**src/rtl/uart_tx_ctrl.sv**
```systemverilog
// UART transmit frame controller: start bit, serializer-driven data bits, optional parity, stop bit.
// TX_OUT is decoded from the registered state, plus ser_data while in DATA.
module uart_tx_ctrl #(
  parameter int DATA_WIDTH = 8
) (
  input  logic                  clk,
  input  logic                  rst_n,
  input  logic [DATA_WIDTH-1:0] P_DATA,
  input  logic                  Data_Valid,
  input  logic                  PAR_EN,
  input  logic                  PAR_TYP,
  input  logic                  ser_data,
  input  logic                  ser_done,
  output logic                  ser_en,
  output logic                  busy,
  output logic                  TX_OUT,
  output logic                  tx_done,
  output logic                  tx_err
);

  localparam int CW = $clog2(DATA_WIDTH + 1);

  typedef enum logic [2:0] {
    IDLE   = 3'd0,
    START  = 3'd1,
    DATA   = 3'd2,
    PARITY = 3'd3,
    STOP   = 3'd4
  } state_t;

  state_t        state, state_nxt;
  logic [CW-1:0] cnt;
  logic          par_bit;
  logic          par_en_q;
  logic          data_last;
  logic          timeout;

  // The data phase ends on ser_done, or on the last count as a fallback.
  assign data_last = ser_done || (cnt == CW'(DATA_WIDTH - 1));
  assign timeout   = (state == DATA) && !ser_done && (cnt == CW'(DATA_WIDTH - 1));

  always_ff @(posedge clk or negedge rst_n) begin
    if (!rst_n) begin
      state    <= IDLE;
      cnt      <= '0;
      par_bit  <= 1'b0;
      par_en_q <= 1'b0;
      tx_err   <= 1'b0;
    end else begin
      state  <= state_nxt;
      tx_err <= timeout;
      if (state == IDLE && Data_Valid) begin
        par_en_q <= PAR_EN;
        par_bit  <= PAR_TYP ? ~^P_DATA : ^P_DATA;
      end
      if (state == START) begin
        cnt <= '0;
      end else if (state == DATA) begin
        cnt <= cnt + 1'b1;
      end
    end
  end

  always_comb begin
    state_nxt = state;
    ser_en    = 1'b0;
    busy      = 1'b1;
    TX_OUT    = 1'b1;
    tx_done   = 1'b0;
    case (state)
      IDLE: begin
        busy = 1'b0;
        if (Data_Valid) state_nxt = START;
      end
      START: begin
        TX_OUT    = 1'b0;
        state_nxt = DATA;
      end
      DATA: begin
        ser_en = 1'b1;
        TX_OUT = ser_data;
        if (data_last) state_nxt = par_en_q ? PARITY : STOP;
      end
      PARITY: begin
        TX_OUT    = par_bit;
        state_nxt = STOP;
      end
      STOP: begin
        tx_done   = 1'b1;
        state_nxt = IDLE;
      end
      default: begin
        busy      = 1'b0;
        state_nxt = IDLE;
      end
    endcase
  end

endmodule

```
**config.mk**
```make
export PLATFORM = asap7
export DESIGN_NAME = uart_tx_ctrl
export DESIGN_NICKNAME = d
export VERILOG_FILES = /design/src/rtl/uart_tx_ctrl.sv
export SDC_FILE = /design/constraint.sdc
export NUM_CORES = 1
export LEC_CHECK = 0
export ABC_AREA = 1
export BUFFER_PORTS_ARGS = -buffer_cell BUFx2_ASAP7_75t_R
export CORE_UTILIZATION = 29
export CORNER = TC
export CTS_CLUSTER_SIZE = 14
export DETAILED_ROUTE_END_ITERATION = 7
export HOLD_SLACK_MARGIN = 5.0
export SETUP_SLACK_MARGIN = 30.0
export SLEW_MARGIN = 10
export SYNTH_ARGS = -nofsm -noshare
export SYNTH_HDL_FRONTEND = slang
export SYNTH_SLANG_ARGS = --single-unit
```
**constraint.sdc**
```tcl
# times in ps, capacitances in fF
create_clock -name clk -period 310 [get_ports clk]
set_input_delay 62 -clock clk [delete_from_list [all_inputs] [get_ports clk]]
set_output_delay 62 -clock clk [all_outputs]
set_load 3 [all_outputs]
```
* Word level (Yosys, flattened, before mapping)
Cells that the tools add are included.
Storage, ports and cells: word-level logic and storage cells 35, register bits after elaboration 10
Operators by class: reduce and logical (&&, ||, !) cells 11, multiplexer cells 11, eq/ne operators 7, add/subtract/negate cells 1
Operator list (number):
- $pmux W3 S4 | 1
- $mux W3 | 3
- $mux W4 | 2
- $reduce_xnor A8 Y1 | 1
- $reduce_xor A8 Y1 | 1
- $eq A3 B2 Y1 const B | 2
- $add A4 B1 Y4 const B | 1
- $eq A4 B3 Y1 const B | 1
- $mux W1 | 4
- $ne A2 B2 Y1 const B | 2
- $reduce_or A4 Y1 | 1
- $eq A3 B1 Y1 const B | 1
- $eq A3 B3 Y1 const B | 1
- $logic_and A1 B1 Y1 | 3
- $logic_not A3 Y1 | 1
- $pmux W1 S3 | 1
- $reduce_and A2 Y1 | 1
- $reduce_bool A2 Y1 | 1
- $logic_not A1 Y1 | 1
- $logic_or A1 B1 Y1 | 1

* Logic depth before layout (Yosys ltp)
Gate-level depths: netlist of run 1.
depth after elaboration 4, gate-level depth with buffers 7, depth with buffers taken out 7

* Worst setup path before layout of run 1
No wires, ideal clock.
path kind reg2out, start point register state[1], end point output port busy, arrival 175.5 ps, data required time 248.0 ps, stages on the path, launching flop included 4, setup slack 72.5 ps, cells stage by stage DFFASRHQNx1 NAND2x1 NOR2x1 OR3x1
On the way: word-level cells in the longest chain between the ends 3
Ends and longest elaborated chain:
- start: declaration | line 31 | state_t state, state_nxt;
- start signal: assignment | line 50 | state <= state_nxt;
- $eq A3 B1 Y1 (tied with other cells) | line 70 | case (state)
- $reduce_or A4 Y1 (no line) (*)
- $mux W1 (*) | line 70
- end: declaration | line 15 | output logic busy,
Every way passes the cells marked *; elsewhere a longest branch is shown, timed or not.

* Worst setup path in the final report of run 1
start point register state[0], end point output port TX_OUT
On the way: word-level cells in the longest chain between the ends 2
Ends and longest elaborated chain:
- $eq A3 B2 Y1 / $eq A3 B1 Y1 (equally long branches) | line 70
- $pmux W1 S3 (*) | line 70
- end: declaration | line 16 | output logic TX_OUT,
Marks and branches as above.

==> results of run 1 <==
synth_stat cells:
library cell	number
AO22x1	1
AO21x1	3
OAI21x1	4
XNOR2x2	2
DFFASRHQNx1	10
AND2x6	1
AND3x1	5
NAND3x1	2
XOR2x2	5
AND2x2	3
OR3x1	5
NOR2x1	8
NAND2x1	8
OA21x2	4
AOI21x1	1
INVx4	1
INVx3	1
NOR2x2	1
INVx1	15
OA211x2	1
AO32x1	2
TIEHIx1	1
report_power, final:
part | switching (mW) | internal [mW]
clock | 0.0113 | 0.00994
sequential | 0.0131 | 0.0545
combinational | 0.0787 | 0.0790
total | 0.103 | 0.143
registers in the layout, indices dropped and copies added (netlist names):
name and count:
cnt 4, tx_err 1, state 3, par_en_q 1
par_bit 1
layer usage:
layer	global-route usage [%]	vias up	wire [um]
M1	-	328	-
M2	7.06	404	64
M3	7.53	29	85
M4	2.89	7	19
M5	0.727	0	3
M6	0	0	0
M7	0	-	0
through the flow:
| step | setup slack, ps | hold WS, ps | power [mW] | cell area [um2] | utilization, % |
|---|---|---|---|---|---|
| 3_5_place_dp | 64.8 | 65.3 | 0.215 | 13.7 | 38.6 |
| 6_report | 38.7 | 20.1 | 0.247 | 14.3 | 40.2 |
| 2_1_floorplan | 72.5 | 40.8 | 0.190 | 11.1 | - |
| 4_1_cts | 38.3 | 19.9 | 0.245 | 14.2 | 40.0 |
| 3_3_place_gp | 63.6 | 64.9 | 0.215 | 13.7 | 38.6 |
| 5_1_grt | 31.1 | 19.2 | 0.258 | 14.3 | 40.2 |
worst max path at each step:
stage | from | endpoint | cells past startpoint
2_1_floorplan | state[1] | busy | 3
3_3_place_gp | state[1] | busy | 4
3_5_place_dp | state[1] | busy | 4
4_1_cts | state[2] | TX_OUT | 4
5_1_grt | state[1] | ser_en | 4
6_report | state[0] | TX_OUT | 5
timing repair:
item	4_1_cts	5_1_grt
resized for setup	0	0
pin swaps	0	0
gates cloned	0	0
setup buffers	3	1
setup endpoints to repair	2	1
logic make-up (layout without fill, tap and decap cells):
kind of cell / count (synthesis) / in the layout / synth area share (%)
flops: 10 / 10 / 35.5
simple gates: 33 / 33 / 29.7
compound gates: 16 / 16 / 16.2
other cells: 1 / 10 / 0.409
xor+xnor: 7 / 7 / 10.5
buf+inv: 17 / 43 / 7.64
worst max-delay path, stage by stage (launching register included):
cell         delay, ps
DFFASRHQNx1         66
BUFx3               29
NOR2x1              14
INVx1                9
AO32x1              29
BUFx2               24
area by class of cell:
class	count	area [um2]	area share [%]
clock buffer	3	0.219	1.53
inverter	17	0.816	5.70
multi-input combinational	56	6.04	42.2
sequential	10	3.79	26.5
tap	44	1.28	8.96
tie	10	0.437	3.05
timing repair buffer	23	1.74	12.1
==> impl_metrics.env, run 1 <==
export IMPL_viasPerCell=4.71
export IMPL_clockBufferDepth=2
export IMPL_placed_cells_incl_taps=156
export IMPL_gp_congestion=0.464
export IMPL_irDropWorstVdd_uv=2960
export IMPL_worstPathMaxFanout=4
export IMPL_drt_initial_drc_count=2
export IMPL_power_leakage_nw=9.15
export IMPL_ant_nets=0
export IMPL_ys_warn_count=1
export IMPL_arrival_ps=209
export IMPL_cap_viol_max_count=0
export IMPL_synthCells=84
export IMPL_pin_count=20
export IMPL_finalSetupViolCount=0
export IMPL_most_common_layout_cells="22 x BUFx2, 15 x INVx1, 10 x DFFASRHQNx1, 10 x TIEHIx1"
export IMPL_final_common_cell="BUFx2"
export IMPL_vias=768
export IMPL_ys_types=22
export IMPL_drive_gt1_share_pct=37.8
export IMPL_r2r_end="state[1]"
export IMPL_die_w_um=8.07
export IMPL_hold_class="in -> async"
export IMPL_endpoint_kind="output pin"
export IMPL_cts_hold_buf=0
export IMPL_clkSinkCount=10
export IMPL_reg2reg_slack_ps=71
export IMPL_dp_final_hpwl_um=149
export IMPL_die_height_um=8.07
export IMPL_status="completed"
export IMPL_min_period_ps=271
export IMPL_first_pass_iters=2
export IMPL_finalNonFillerCells=163
export IMPL_setup_tns_ps=0
export IMPL_synth_seq_cells=10
export IMPL_fin_crit_sh_pct=87.5
export IMPL_grt_pass1_vias=795
export IMPL_grt_max_degree=11
export IMPL_yosys_top_cells_area="DFFASRHQNx1 35%, XOR2x2 7.5%, NAND2x1 6.5%"
export IMPL_seq_area_frac_synth_pct=35.5
export IMPL_p_per_area_nw_per_um2=17200
export IMPL_syn_area_um2=10.7
export IMPL_tightest_slew_ps=48.0
export IMPL_h_tree_depth=1
export IMPL_nets=136
export IMPL_worst_r2r_startpoint="state[1]"
export IMPL_avgSynthCellArea_um2=0.127
export IMPL_n_antenna_cell=0
export IMPL_rsz0062_at_grt="false"
export IMPL_finalWirelength_um=172
export IMPL_core_um2=35.6
export IMPL_slew_headroom_pct=85.0
export IMPL_dieArea_um2=65.1
export IMPL_fmax_mhz=3690
export IMPL_reg2reg_depth=7
export IMPL_clock_latency_ps=38
export IMPL_synth_top_area_share_pct=35.5
export IMPL_wl_per_cell_um=1.06
export IMPL_synth_area_leader_cell="DFFASRHQNx1"
export IMPL_clk_pin_slew_ps=17
export IMPL_start_util_pct=30.0
export IMPL_numCtsBuffers=3
export IMPL_area_delta_synth_final_pct=34.0
export IMPL_worstPathRequired_ps=248
export IMPL_finalHoldViolations=0
export IMPL_cts_tree="built"
export IMPL_rows=22
export IMPL_fin_worst_skew_ps=2.31
export IMPL_grtUsageTotal_pct=3.72
export IMPL_fillers=183
export IMPL_clock_root_buffer="BUFx2"
export IMPL_grt_pass1_wl_um=312
export IMPL_overflow=0
export IMPL_drc=0
export IMPL_port_buffers=19
export IMPL_slew_viol_final=0
export IMPL_setup_worst_path_start_class="flop"
export IMPL_critPathKind="reg -> out"
(Power assumes the default switching activity.)
==> run 2: changes to the inputs <==
--- a/config.mk
+++ b/config.mk
@@ -5,12 +5,12 @@
 export SDC_FILE = /design/constraint.sdc
 export NUM_CORES = 1
 export LEC_CHECK = 0
-export ABC_AREA = 1
 export BUFFER_PORTS_ARGS = -buffer_cell BUFx2_ASAP7_75t_R
 export CORE_UTILIZATION = 29
 export CORNER = TC
 export CTS_CLUSTER_SIZE = 14
 export DETAILED_ROUTE_END_ITERATION = 7
+export GPL_ROUTABILITY_DRIVEN = 0
 export HOLD_SLACK_MARGIN = 5.0
 export SETUP_SLACK_MARGIN = 30.0
 export SLEW_MARGIN = 10
==> impl_metrics.env, run 2 <==
export IMPL_status="completed"
export IMPL_worst_slack_ps=34.0
export IMPL_yosysMostFrequentCell="INVx1"
export IMPL_finalSetupViolCount=0
export IMPL_die_w_um=7.85
export IMPL_largest_register_ff_count=4
export IMPL_n_antenna_cell=0
export IMPL_worst_r2r_startpoint="state[1]"
export IMPL_arrival_ps=214
export IMPL_grt_pass1_vias=766
export IMPL_final_common_cell="BUFx2"
export IMPL_worstPathMaxFanout=4
export IMPL_clockBufferDepth=2
export IMPL_startpoint="state[1]"
export IMPL_syn_area_um2=9.91
export IMPL_drive_gt1_share_pct=43.6
export IMPL_cap_viol_max_count=0
export IMPL_first_pass_iters=2
export IMPL_avgSynthCellArea_um2=0.136
export IMPL_grtUsageTotal_pct=4.07
export IMPL_drc=0
export IMPL_core_um2=32.8
export IMPL_regMostFlops="cnt"
export IMPL_synthCells=73
export IMPL_most_common_layout_cells="20 x BUFx2, 13 x INVx1, 10 x DFFASRHQNx1, 10 x TIEHIx1, 8 x BUFx3"
export IMPL_hold_class="in -> async"
export IMPL_reg_largest_list="cnt (4), state (3)"
export IMPL_h_tree_depth=1
export IMPL_tightest_slew_ps=54.2
export IMPL_grt_pass1_wl_um=305
export IMPL_synth_top_area_share_pct=38.2
export IMPL_ys_top_cells_by_count="13 x INVx1, 10 x DFFASRHQNx1, 6 x OR3x1"
export IMPL_ys_warn_count=1
export IMPL_seq_area_frac_synth_pct=38.2
export IMPL_dpl_worst_slack_ps=57.5
export IMPL_worstPathRequired_ps=248
export IMPL_nets=126
export IMPL_synth_seq_cells=10
export IMPL_critPathKind="reg -> out"
export IMPL_rsz0062_at_grt="true"
export IMPL_synthArstFlopShare_pct=100
export IMPL_slew_viol_final=0
export IMPL_setup_worst_path_start_class="flop"
export IMPL_wl_per_cell_um=1.18
export IMPL_dp_final_hpwl_um=144
export IMPL_dieArea_um2=61.6
export IMPL_fin_worst_skew_ps=2.30
export IMPL_synth_ff_type="DFFASRHQNx1"
export IMPL_start_util_pct=30.3
export IMPL_numCtsBuffers=3
export IMPL_yosys_top_cells_area="DFFASRHQNx1 38%, XNOR2x2 6.5%, INVx1 5.7%"
export IMPL_cts_tree="built"
export IMPL_setup_tns_ps=0
export IMPL_endpoint_kind="output pin"
export IMPL_drt_initial_drc_count=17
export IMPL_pin_count=20
export IMPL_min_period_ps=276
export IMPL_synth_area_leader_cell="DFFASRHQNx1"
export IMPL_power_leakage_nw=9.67
export IMPL_grt_max_degree=11
export IMPL_rows=21
export IMPL_vias=746
export IMPL_clkSinkCount=10
export IMPL_clock_latency_ps=40
export IMPL_finalWirelength_um=179
export IMPL_fmax_mhz=3620
export IMPL_irDropWorstVdd_uv=10900
export IMPL_reg2reg_depth=5
export IMPL_die_height_um=7.85
export IMPL_port_buffers=19
export IMPL_p_per_area_nw_per_um2=18800
export IMPL_hold_slack_ps=17.6
export IMPL_clk_pin_slew_ps=20
export IMPL_ant_nets=0
export IMPL_clock_root_buffer="BUFx2"
export IMPL_ys_types=25
export IMPL_finalHoldViolations=0
export IMPL_overflow=0
export IMPL_area_delta_synth_final_pct=39.0
export IMPL_fin_crit_sh_pct=89.0
export IMPL_slew_headroom_pct=83.1
export IMPL_viasPerCell=4.91
run 2: cells by family after synthesis:
group | synth area share, %
simple gates | 22.6
buf+inv | 9.56
compound gates | 15.9
flops | 38.2
xor+xnor | 13.2
other cells | 0.441
run 2: cell type report:
type | instances | area (um2)
fill | 171 | 19.0
multi-input combinational | 46 | 5.13
sequential | 10 | 3.79
timing repair buffer | 27 | 2.23
tap | 42 | 1.22
inverter | 13 | 0.569
tie | 10 | 0.437
clock buffer | 4 | 0.394
run 2: routing by layer:
metal	track usage, %	part of all wire, %	vias up	wire length, um
M2	7.04	34	391	61
M6	0	0	0	0
M5	2.59	6.1	0	11
M4	2.50	12	9	22
M7	0	0	-	0
M3	8.09	47	45	84
M1	-	-	301	-
run 2: critical path, stage by stage (launching register included):
cell         delay, ps
DFFASRHQNx1         72
BUFx3               28
OR3x1               28
AND3x1              18
INVx1                8
BUFx3               19
run 2: power by group:
group / internal, mW / switching (mW) / total (mW)
registers: 0.0531 / 0.0152 / 0.0683
logic: 0.0861 / 0.0709 / 0.157
clock network: 0.0206 / 0.0134 / 0.0340
run 2: final timing paths:
path / endpoint / slack, ps
worst max-delay path: TX_OUT / 34
worst min-delay path: state[2] / 18
worst max register to register: cnt[3] / 86
worst min register to register: cnt[0] / 66
max in group asynchronous: state[0] / 275
min in group clk: par_en_q / 41
run 2: timing repair:
| item | CTS | global route |
|---|---|---|
| pin swaps | 0 | 1 |
| hold buffers | 0 | 0 |
| setup buffers | 6 | 2 |
| cloned | 0 | 0 |
| resized for setup | 0 | 3 |
| endpoints found under the setup margin | 3 | 3 |
run 2: metrics by stage:
step	power [mW]	instance area [um2]	util (%)	std cells
floorplan	0.186	10.3	-	82
global placement	0.197	12.5	38.3	140
detailed placement	0.198	12.5	38.3	140
CTS	0.249	13.5	41.3	150
global route	0.270	13.8	42.1	152
finish	0.259	13.8	42.1	152
==> run 3: changes to the inputs <==
--- a/config.mk
+++ b/config.mk
@@ -6,12 +6,15 @@
 export NUM_CORES = 1
 export LEC_CHECK = 0
 export BUFFER_PORTS_ARGS = -buffer_cell BUFx2_ASAP7_75t_R
+export CELL_PAD_IN_SITES_DETAIL_PLACEMENT = 2
+export CELL_PAD_IN_SITES_GLOBAL_PLACEMENT = 2
 export CORE_UTILIZATION = 29
 export CORNER = TC
 export CTS_CLUSTER_SIZE = 14
 export DETAILED_ROUTE_END_ITERATION = 7
 export GPL_ROUTABILITY_DRIVEN = 0
 export HOLD_SLACK_MARGIN = 5.0
+export PLACE_DENSITY_LB_ADDON = 0.1
 export SETUP_SLACK_MARGIN = 30.0
 export SLEW_MARGIN = 10
 export SYNTH_ARGS = -nofsm -noshare
==> impl_metrics.env, run 3 (synthesized netlist as in run 2, its figures left out) <==
export IMPL_pin_count=20
export IMPL_multi_input_area_um2=5.13
export IMPL_fin_crit_sh_pct=88.4
export IMPL_critPathKind="reg -> out"
export IMPL_nets=128
export IMPL_port_buffers=19
export IMPL_min_period_ps=274
export IMPL_clkSinkCount=10
export IMPL_ant_nets=0
export IMPL_drt_initial_drc_count=8
export IMPL_dieArea_um2=61.6
export IMPL_drive_gt1_share_pct=45.0
export IMPL_n_antenna_cell=0
export IMPL_numCtsBuffers=3
export IMPL_dp_final_hpwl_um=164
export IMPL_cts_hold_buf=0
export IMPL_most_common_layout_cells="20 x BUFx2, 12 x INVx1, 11 x BUFx3, 10 x DFFASRHQNx1, 10 x TIEHIx1"
export IMPL_cap_viol_max_count=0
export IMPL_fmax_mhz=3650
export IMPL_first_pass_iters=2
export IMPL_status="completed"
export IMPL_arrival_ps=212
export IMPL_die_height_um=7.85
export IMPL_finalHoldViolations=0
export IMPL_start_util_pct=30.3
export IMPL_r2r_end="cnt[3]"
export IMPL_clock_latency_ps=39
export IMPL_clock_root_buffer="BUFx2"
export IMPL_h_tree_depth=1
export IMPL_largest_register_ff_count=4
export IMPL_grt_pass1_wl_um=348
export IMPL_wl_per_cell_um=1.35
export IMPL_tightest_slew_ps=57.6
export IMPL_viasPerCell=5.01
export IMPL_finalWirelength_um=207
export IMPL_reg2reg_depth=7
export IMPL_final_common_cell="BUFx2"
export IMPL_irDropWorstVdd_uv=7430
export IMPL_vias=767
export IMPL_clockBufferDepth=2
export IMPL_finalSetupViolCount=0
export IMPL_reg2reg_slack_ps=67
export IMPL_die_w_um=7.85
export IMPL_overflow=0
export IMPL_p_per_area_nw_per_um2=18300
export IMPL_drc=0
export IMPL_hold_class="in -> async"
export IMPL_setup_tns_ps=0
export IMPL_power_total_mw=0.251
export IMPL_reg_largest_list="cnt (4), state (3)"
export IMPL_worstPathMaxFanout=4
export IMPL_setup_worst_path_start_class="flop"
export IMPL_power_leakage_nw=9.68
export IMPL_core_um2=32.8
export IMPL_rsz0062_at_grt="true"
export IMPL_slew_viol_final=0
export IMPL_worst_r2r_startpoint="state[0]"
export IMPL_regArea_um2=3.79
export IMPL_grtUsageTotal_pct=4.59
export IMPL_cts_tree="built"
export IMPL_slew_headroom_pct=82.0
export IMPL_worstPathRequired_ps=248
export IMPL_endpoint_kind="output pin"
export IMPL_clk_pin_slew_ps=20
export IMPL_fillers=231
export IMPL_grt_pass1_vias=824
export IMPL_grt_max_degree=11
export IMPL_regMostFlops="cnt"
export IMPL_fin_worst_skew_ps=2.90
export IMPL_area_delta_synth_final_pct=38.5
export IMPL_rows=21
## run 3: what timing repair did
| item | in CTS | in global routing |
|---|---|---|
| gates cloned | 0 | 1 |
| pin swaps | 0 | 2 |
| setup buffers | 5 | 4 |
| resized for setup | 0 | 4 |
| setup endpoints to repair | 3 | 3 |
## run 3: worst max-delay path, stage by stage, from the launching register on
cell and delay [ps]:
DFFASRHQNx1 80, BUFx3 33, OA21x2 18, OR2x2 22, BUFx3 20
## run 3: metrics by stage
stage | hold slack (ps) | cells | utilization (%) | worst slack [ps] | instance area (um2)
after floorplan | 40.8 | 82 | - | 84.2 | 10.3
after global placement | 66.1 | 140 | 38.3 | 58.1 | 12.5
after detailed placement | 66.1 | 140 | 38.3 | 56.5 | 12.5
after CTS | 17.8 | 148 | 40.5 | 30.8 | 13.3
after global routing | 18.1 | 153 | 41.9 | 27.1 | 13.7
final | 17.8 | 153 | 41.9 | 35.9 | 13.7
## run 3: layer usage
| metal | global-route usage [%] | vias up | wire length [um] |
|---|---|---|---|
| M3 | 8.83 | 32 | 96 |
| M5 | 1.80 | 0 | 7 |
| M4 | 2.36 | 12 | 16 |
| M2 | 9.64 | 418 | 88 |
| M1 | - | 305 | - |
| M7 | 0 | - | 0 |
| M6 | 0 | 0 | 0 |
## run 3: worst max-delay path by stage
stage / from / to / cells after the start
2_1_floorplan: state[2] / busy / 4
3_3_place_gp: state[1] / busy / 4
3_5_place_dp: state[1] / busy / 4
4_1_cts: state[2] / busy / 4
5_1_grt: state[0] / TX_OUT / 5
6_report: state[2] / busy / 4
## run 3: cell type report
cell class / instances / area share, %
multi-input cells: 46 / 37.4
flip-flops and latches: 10 / 27.6
tie cells: 10 / 3.18
repair buffers: 29 / 17.1
inverters: 13 / 4.25
clock buffers: 3 / 1.59
well taps: 42 / 8.92
## run 3: power breakdown
group	internal, mW	total (mW)	switching (mW)
Combinational	0.0871	0.159	0.0719
Sequential	0.0532	0.0691	0.0159
Clock	0.00997	0.0226	0.0126
Total	0.150	0.251	0.100
